--- src/rtl/ram_access_ctrl.sv ---
// Purpose: single-port RAM access sequencer: read/write requests plus a full zero-fill sweep.
// Latency: write lands 1 cycle after accept; read data valid 2 cycles after accept; clear takes 2**bitsDirect cycles.
// Backpressure: req_ready low outside IDLE; RESP holds rsp_rdata until rsp_ready; clear_start ignored unless IDLE.
module ram_access_ctrl #(
  parameter int bitsDirect  = 6,
  parameter int sizeBitLine = 32
) (
  input  logic                   clk,
  input  logic                   gen_reset_n,
  input  logic                   req_valid,
  output logic                   req_ready,
  input  logic                   req_write,
  input  logic [bitsDirect-1:0]  req_addr,
  input  logic [sizeBitLine-1:0] req_wdata,
  output logic                   rsp_valid,
  input  logic                   rsp_ready,
  output logic [sizeBitLine-1:0] rsp_rdata,
  input  logic                   clear_start,
  output logic                   clear_busy,
  output logic                   clear_done,
  output logic                   ram_we,
  output logic [bitsDirect-1:0]  ram_addr,
  output logic [sizeBitLine-1:0] ram_wdata,
  input  logic [sizeBitLine-1:0] ram_rdata
);

  typedef enum logic [1:0] {
    IDLE   = 2'd0,
    ACCESS = 2'd1,
    RESP   = 2'd2,
    CLEAR  = 2'd3
  } state_t;

  localparam logic [bitsDirect-1:0] LAST_ADDR = '1;

  state_t                state;
  logic                  wr_q;     // captured write flag of the request in flight
  logic [bitsDirect-1:0] clr_cnt;  // zero-fill word pointer

  // A clear request takes priority over a request presented in the same cycle.
  assign req_ready = (state == IDLE) && !clear_start;

  // Main sequencer: the captured address/data live directly in ram_addr/ram_wdata,
  // which therefore hold their last value whenever the RAM is not being driven.
  always_ff @(posedge clk or negedge gen_reset_n) begin
    if (!gen_reset_n) begin
      state      <= IDLE;
      wr_q       <= 1'b0;
      clr_cnt    <= '0;
      ram_we     <= 1'b0;
      ram_addr   <= '0;
      ram_wdata  <= '0;
      rsp_valid  <= 1'b0;
      rsp_rdata  <= '0;
      clear_busy <= 1'b0;
      clear_done <= 1'b0;
    end else begin
      clear_done <= 1'b0;
      case (state)
        IDLE: begin
          if (clear_start) begin
            state      <= CLEAR;
            clr_cnt    <= '0;
            ram_we     <= 1'b1;
            ram_addr   <= '0;
            ram_wdata  <= '0;
            clear_busy <= 1'b1;
          end else if (req_valid) begin
            state     <= ACCESS;
            wr_q      <= req_write;
            ram_we    <= req_write;
            ram_addr  <= req_addr;
            ram_wdata <= req_wdata;
          end
        end
        ACCESS: begin
          ram_we <= 1'b0;
          if (wr_q) begin
            state <= IDLE;
          end else begin
            rsp_rdata <= ram_rdata;
            rsp_valid <= 1'b1;
            state     <= RESP;
          end
        end
        RESP: begin
          if (rsp_ready) begin
            rsp_valid <= 1'b0;
            state     <= IDLE;
          end
        end
        CLEAR: begin
          if (clr_cnt == LAST_ADDR) begin
            // Last word written this cycle: stop without wrapping the pointer past the top.
            state      <= IDLE;
            ram_we     <= 1'b0;
            clear_busy <= 1'b0;
            clear_done <= 1'b1;
            clr_cnt    <= '0;
          end else begin
            clr_cnt  <= clr_cnt + 1'b1;
            ram_addr <= clr_cnt + 1'b1;
          end
        end
        default: state <= IDLE;
      endcase
    end
  end

endmodule

--- config.mk ---
export PLATFORM = asap7
export DESIGN_NAME = ram_access_ctrl
export DESIGN_NICKNAME = d
export VERILOG_FILES = /design/src/rtl/ram_access_ctrl.sv
export SDC_FILE = /design/constraint.sdc
export NUM_CORES = 1
export LEC_CHECK = 0
export BUFFER_PORTS_ARGS = -buffer_cell BUFx2_ASAP7_75t_R
export CORE_UTILIZATION = 51
export CORNER = BC
export DETAILED_ROUTE_END_ITERATION = 7
export PLACE_DENSITY = 0.9
export SETUP_SLACK_MARGIN = 5.0
export SLEW_MARGIN = 20
export SYNTH_ARGS = -nofsm -noshare
export SYNTH_HDL_FRONTEND = slang
export SYNTH_SLANG_ARGS = --single-unit
export TNS_END_PERCENT = 5
--- constraint.sdc ---
# times in ps, capacitances in fF
create_clock -name clk -period 230 [get_ports clk]
set_clock_uncertainty 10 [all_clocks]
set_input_delay 34.5 -clock clk [delete_from_list [all_inputs] [get_ports clk]]
set_output_delay 34.5 -clock clk [all_outputs]
set_load 10 [all_outputs]
==> flow_summary.ini, run 1 <==
[run_status]
outcome = complete, no violations

[synth]
postSynthAreaPerCell_um2 = 0.149
synth_cell_types = 24
synthCells = 360
synth_seq_cells = 83
yosysWarnings = 1
synth_area_um2 = 53.5
synth_seq_area_share = 0.588

[final_layout]
area_growth_syn_to_layout_pct = 52.9
drive_above_1_share = 0.457
final_cell_area_um2 = 81.8
fin_nets = 809
nFillCells = 423
seq_area_um2 = 31.5
multi_input_area_um2 = 16.3
diodes = 0
utilization = 0.802

[clocking]
numClockSinks = 83
tritoncts = built
cts_buffer_depth = 2
ctsResizeCount = 0
insertion_delay_ps = 48
cts-root-buf = BUFx2
cts_buffers = 9
clk_pin_slew_ps = 27
htree_levels = 3

[power]
p_leak_nw = 36.8
power.total_mw = 3.43
power_density_nw_per_um2 = 42000
ir_worst_vdd_mv = 18.5

[floorplanning]
initial_core_util = 0.524
die_h_um = 12.2
fp.dieArea_um2 = 150
die_w_um = 12.2
rows = 37
core_area_um2 = 102
io_pins = 151

[worst_setup_path]
cp_max_fo = 7
crit_chain = OR5x1 -> OA21x2 -> NOR2x2 -> INVx6 -> OA211x2 -> AOI21x1
cp.arrival_ps = 245
crit_type = reg -> reg
required_ps = 254
cpPeakStageDelay_ps = 55
endpoint_kind = flop
cp-start-kind = flop
slowest_stage = DFFASRHQNx1

[flow_run]
cap_violations = 0

[routing]
wl_mm = 1.44
vias = 4877
drt_iter0_markers = 164
drt-wirelength-per-cell_um = 1.77
drc = 0
ant_nets = 0
dr.pass1.iters = 4
vias_per_cell = 6.01

[global_route]
grt_use_m4 = 0.0372
grt_max_degree = 36
use_m2 = 0.228
grt_pass1_vias = 4777
grt_pass1_wl_mm = 2.27
grtUsagem3 = 0.256
top_usage_layer = M3
grt_overflow = 0
grt_usage = 0.118

[placed_design]
io_buffers = 150
dp_hpwl_um = 909
place_worst_setup_slack_ps = 14.4
gp_congestion = 0.548
placed_area_um2 = 70.0

[sta]
tns_ps = 0
layout_min_cycle_time_ps = 221
setup_slack_ps = 9.20
period_share = 0.960
rsz0062_at_grt = yes
slew-limit-headroom = 0.813
worst_pin_slew_ps = 59.9
hold_viol_final = 0
finalSetupViolations = 0
fmax_ghz = 4.53
maxSlewViolCount = 0

[worst_hold_path]
min-delay-path-class = in -> reg
==> kinds of logic after synthesis <==
logic type | after synthesis | synth area share
AND/OR/NAND/NOR | 67 | 0.112
XOR/XNOR | 4 | 0.0120
flip-flops | 83 | 0.588
buffers and inverters | 112 | 0.106
other | 1 | 0.000818
AO/OA/AOI/OAI | 93 | 0.181
==> sequential cells by signal (all words and copies together) (netlist names) <==
name        cells
ram_wdata      32
wr_q            1
rsp_rdata      32
clear_busy      1
ram_addr        6
state           2
clear_done      1
clr_cnt         6
ram_we          1
rsp_valid       1
==> final cells by class <==
class | instances | area share
well taps | 74 | 0.0264
tie cells | 83 | 0.0444
flip-flops and latches | 83 | 0.385
repair buffers | 301 | 0.275
inverters | 91 | 0.0496
multi-input cells | 164 | 0.200
clock inverters | 2 | 0.00214
clock buffers | 14 | 0.0184
==> final timing paths <==
check	slack [ps]	endpoint	cells past startpoint	startpoint
worst max-delay path	9	ram_addr[4]$_DFFE_PN0P_	6	clr_cnt[2]$_DFFE_PN0P_
worst min-delay path	4	ram_addr[0]$_DFFE_PN0P_	4	req_addr[0]
worst max register to register	9	ram_addr[4]$_DFFE_PN0P_	6	clr_cnt[2]$_DFFE_PN0P_
worst min register to register	30	ram_addr[5]$_DFFE_PN0P_	1	ram_addr[5]$_DFFE_PN0P_
max in group asynchronous	145	ram_wdata[6]$_DFFE_PN0P_	5	gen_reset_n
min in group asynchronous	10	ram_wdata[8]$_DFFE_PN0P_	4	gen_reset_n
==> worst max-delay path: cells and delay by family, from the launching register on <==
kind	cells	cell delay (ps)
AO/OA/AOI/OAI	3	66
flip-flops	1	55
buffers and inverters	1	8
AND/OR/NAND/NOR	2	66
==> metal layers <==
| metal | vias to the layer above | wire [um] |
|---|---|---|
| M7 | - | 0 |
| M6 | 0 | 0 |
| M5 | 0 | 95 |
| M4 | 108 | 176 |
| M3 | 420 | 756 |
| M2 | 2528 | 407 |
| M1 | 1821 | - |
==> synth_stat cells <==
cell type	n	area (um2)
AND2x2	3	0.262
AND3x1	6	0.525
AO21x1	41	3.59
AO221x1	1	0.146
AO32x1	33	3.85
AOI21x1	5	0.583
AOI22x1	1	0.146
BUFx2	20	1.46
BUFx6f	1	0.146
DFFASRHQNx1	83	31.5
INVx1	90	3.94
INVx6	1	0.117
NAND2x1	8	0.700
NOR2x1	35	3.06
NOR2x2	1	0.146
OA211x2	6	0.700
OA21x2	1	0.102
OAI21x1	5	0.583
OR2x2	3	0.262
OR3x1	9	0.787
OR4x1	1	0.102
OR5x1	1	0.117
TIEHIx1	1	0.0437
XNOR2x2	4	0.642
==> per-stage QoR <==
stage | hold WS (ps) | cells
finish | 4.34 | 812
floorplan | 7.60 | 442
CTS | 0.00155 | 807
global route | 2.34 | 812
detailed placement | 29.6 | 658
global placement | 29.5 | 658
==> repair_timing <==
| action | CTS | global route |
|---|---|---|
| hold buffers | 131 | 4 |
| setup buffers | 2 | 1 |
| setup endpoints to repair | 1 | 5 |
| endpoints found under the hold margin | 89 | 4 |
==> cells in the final DEF, fill, tap and decap left out, drive strengths merged <==
cell type | Yosys | routed
NOR2 | 36 | 36
OR5 | 1 | 1
AO21 | 41 | 41
AND3 | 6 | 6
BUF | 21 | 315
OR3 | 9 | 9
TIEHI | 1 | 83
OA21 | 1 | 1
INV | 91 | 93
XNOR2 | 4 | 4
OA211 | 6 | 6
OR4 | 1 | 1
AO32 | 33 | 33
OR2 | 3 | 3
OAI21 | 5 | 5
DFFASRHQN | 83 | 83
AND2 | 3 | 3
AOI21 | 5 | 5
AO221 | 1 | 1
AOI22 | 1 | 1
NAND2 | 8 | 8
==> power breakdown <==
| part | internal, mW | switching (mW) | leakage (nW) |
|---|---|---|---|
| registers | 0.869 | 0.143 | 9.15 |
| logic | 0.664 | 1.41 | 26.3 |
| clock network | 0.158 | 0.183 | 1.29 |
| total | 1.69 | 1.74 | 36.8 |
Note: power is estimated with default switching activity, not from simulation.
==> run 2, diff against run 1 <==
--- a/config.mk
+++ b/config.mk
@@ -6,6 +6,7 @@
 export NUM_CORES = 1
 export LEC_CHECK = 0
 export BUFFER_PORTS_ARGS = -buffer_cell BUFx2_ASAP7_75t_R
+export CORE_MARGIN = 2
 export CORE_UTILIZATION = 51
 export CORNER = BC
 export DETAILED_ROUTE_END_ITERATION = 7
==> run 2 against run 1 <==
Effect of this change: critical path type is now reg -> out; critical endpoint is now req_ready; clock-buffer cell count stayed put; maximum frequency is 4.5% higher; wire length is 13% higher; sequential cell count stayed put; non-clock buffer count is 5 lower; largest cell class unchanged; core utilization hardly changed; highest routed layer unchanged.
==> flow_summary.ini, run 2 (synthesized netlist as in run 1, its figures left out) <==
[run_status]
outcome = complete, no violations

[worst_setup_path]
rr_startpoint = clr_cnt[4]$_DFFE_PN0P_
cp.arrival_ps = 167
required_ps = 186
cp-start-kind = flop
crit_type = reg -> out
reg2reg_depth = 6
cpMostUsedCell = AND2x2
r2r-end = ram_addr[0]$_DFFE_PN0P_
critPathTopFamily = flip-flops
cpPeakStageDelay_ps = 49
rrSetupSlack_ps = 21
crit_chain = AND2x2 -> AND2x2 -> BUFx2
slowest_stage = DFFASRHQNx1
endpoint_kind = output port
cp_max_fo = 4
cp_num_buf_inv = 1

[worst_hold_path]
whs_endpoint = ram_addr[0]$_DFFE_PN0P_
min-delay-path-class = in -> reg
min_from = req_addr[0]
hold_path_depth = 4

[sta]
worst_pin_slew_ps = 163
rsz0062_at_grt = no
fmax_ghz = 4.73
tns_ps = 0
hold_viol_final = 0
slew-limit-headroom = 0.492
maxSlewViolCount = 0
setup_slack_ps = 18.7
finalSetupViolations = 0
layout_min_cycle_time_ps = 211
period_share = 0.919

[routing]
vias = 4924
ant_nets = 0
drt_iter0_markers = 171
drc = 0
dr.pass1.iters = 4
drt-wirelength-per-cell_um = 2.01
vias_per_cell = 6.10
wl_mm = 1.62

[floorplanning]
fp.dieArea_um2 = 203
die_h_um = 14.2
initial_core_util = 0.527
rows = 37
die_w_um = 14.2
io_pins = 151
core_area_um2 = 101

[final_layout]
final_cell_area_um2 = 81.3
most-common-layout-cells = BUFx2, INVx1, DFFASRHQNx1, TIEHIx1, AO21x1
instances_no_fill = 807
utilization = 0.801
fin_nets = 804
layout_commonest_cell = BUFx2
nFillCells = 410
area_growth_syn_to_layout_pct = 52.0
diodes = 0
drive_above_1_share = 0.453
seq_area_um2 = 31.5
reg_top3 = ram_wdata x32, rsp_rdata x32
multi_input_area_um2 = 16.3

[placed_design]
gp_congestion = 0.568
placed_area_um2 = 69.7
placed_cells = 656
dp_hpwl_mm = 1.04
io_buffers = 150
place_worst_setup_slack_ps = 26.8

[global_route]
grt_pass1_vias = 4697
grt_usage = 0.0960
grt_max_degree = 84
grt_overflow = 0
grt_pass1_wl_mm = 2.43

[power]
pwr-share-comb = 0.606
power_density_nw_per_um2 = 42400
p_leak_nw = 36.3
clkPwrFrac = 0.100
ir_worst_vdd_mv = 17.6
switching_share = 0.508
switchingPower_mw = 1.75
seqPwrFrac = 0.294
intPower_mw = 1.70

[clocking]
cts-root-buf = BUFx2
numClockSinks = 83
insertion_delay_ps = 47
cts_buffers = 9
cts_buffer_depth = 2
ctsResizeCount = 0
htree_levels = 3
tritoncts = built
clk_pin_slew_ps = 27

[flow_run]
cap_violations = 0
-- run 2: changes by cell type in the layout (fill, tap and decap cells not counted), sizes merged --
cell	delta
BUF	-5
-- run 2: per-layer routing --
| metal | vias up | part of all wire | wire length, um | GRT usage |
|---|---|---|---|---|
| M1 | 1811 | - | - | - |
| M2 | 2556 | 0.27 | 431 | 0.173 |
| M3 | 444 | 0.51 | 828 | 0.203 |
| M4 | 113 | 0.13 | 213 | 0.0358 |
| M5 | 0 | 0.091 | 147 | 0.0587 |
| M6 | 0 | 0 | 0 | 0 |
| M7 | - | 0 | 0 | 0 |
-- run 2: metrics by stage --
stage / total power [mW] / hold WS [ps]
3_5_place_dp: 3.03 / 28.6
5_1_grt: 3.55 / 1.30
4_1_cts: 3.43 / 0.306
6_report: 3.45 / 3.76
3_3_place_gp: 3.01 / 28.8
2_1_floorplan: 2.62 / 7.60
-- run 2: power by group through the flow --
stage / combinational (mW) / sequential [mW] / clock, mW
2_1_floorplan: 1.61 / 1.02 / 0
3_3_place_gp: 1.97 / 1.03 / 0
3_5_place_dp: 1.99 / 1.04 / 0
4_1_cts: 2.07 / 1.01 / 0.347
5_1_grt: 2.16 / 1.03 / 0.364
6_report: 2.09 / 1.01 / 0.345
-- run 2: layout make-up --
cell class              instances  area share
flip-flops and latches         83       0.387
repair buffers                296       0.270
multi-input cells             164       0.201
inverters                      91      0.0499
tie cells                      83      0.0447
well taps                      74      0.0265
clock buffers                  14      0.0190
clock inverters                 2     0.00215
-- run 2: worst max path at each step --
stage	start	end	slack (ps)	cells past startpoint
2_1_floorplan	clr_cnt[1]$_DFFE_PN0P_	ram_addr[0]$_DFFE_PN0P_	17	6
5_1_grt	state[0]$_DFFE_PN0P_	req_ready	12	3
3_3_place_gp	clr_cnt[2]$_DFFE_PN0P_	ram_addr[2]$_DFFE_PN0P_	31	6
4_1_cts	state[0]$_DFFE_PN0P_	req_ready	18	3
6_report	state[0]$_DFFE_PN0P_	req_ready	19	3
3_5_place_dp	clr_cnt[4]$_DFFE_PN0P_	ram_addr[2]$_DFFE_PN0P_	27	6
-- run 2: tightest hold or removal path: stages --
cell     delay (ps)
BUFx2            11
NAND2x1           6
OA211x2          18
AOI21x1           5
-- run 2: what timing repair did --
action | in CTS | in global routing
hold endpoints to repair | 78 | 10
hold buffers | 129 | 4
setup buffers | 2 | 0
endpoints found under the setup margin | 1 | 0
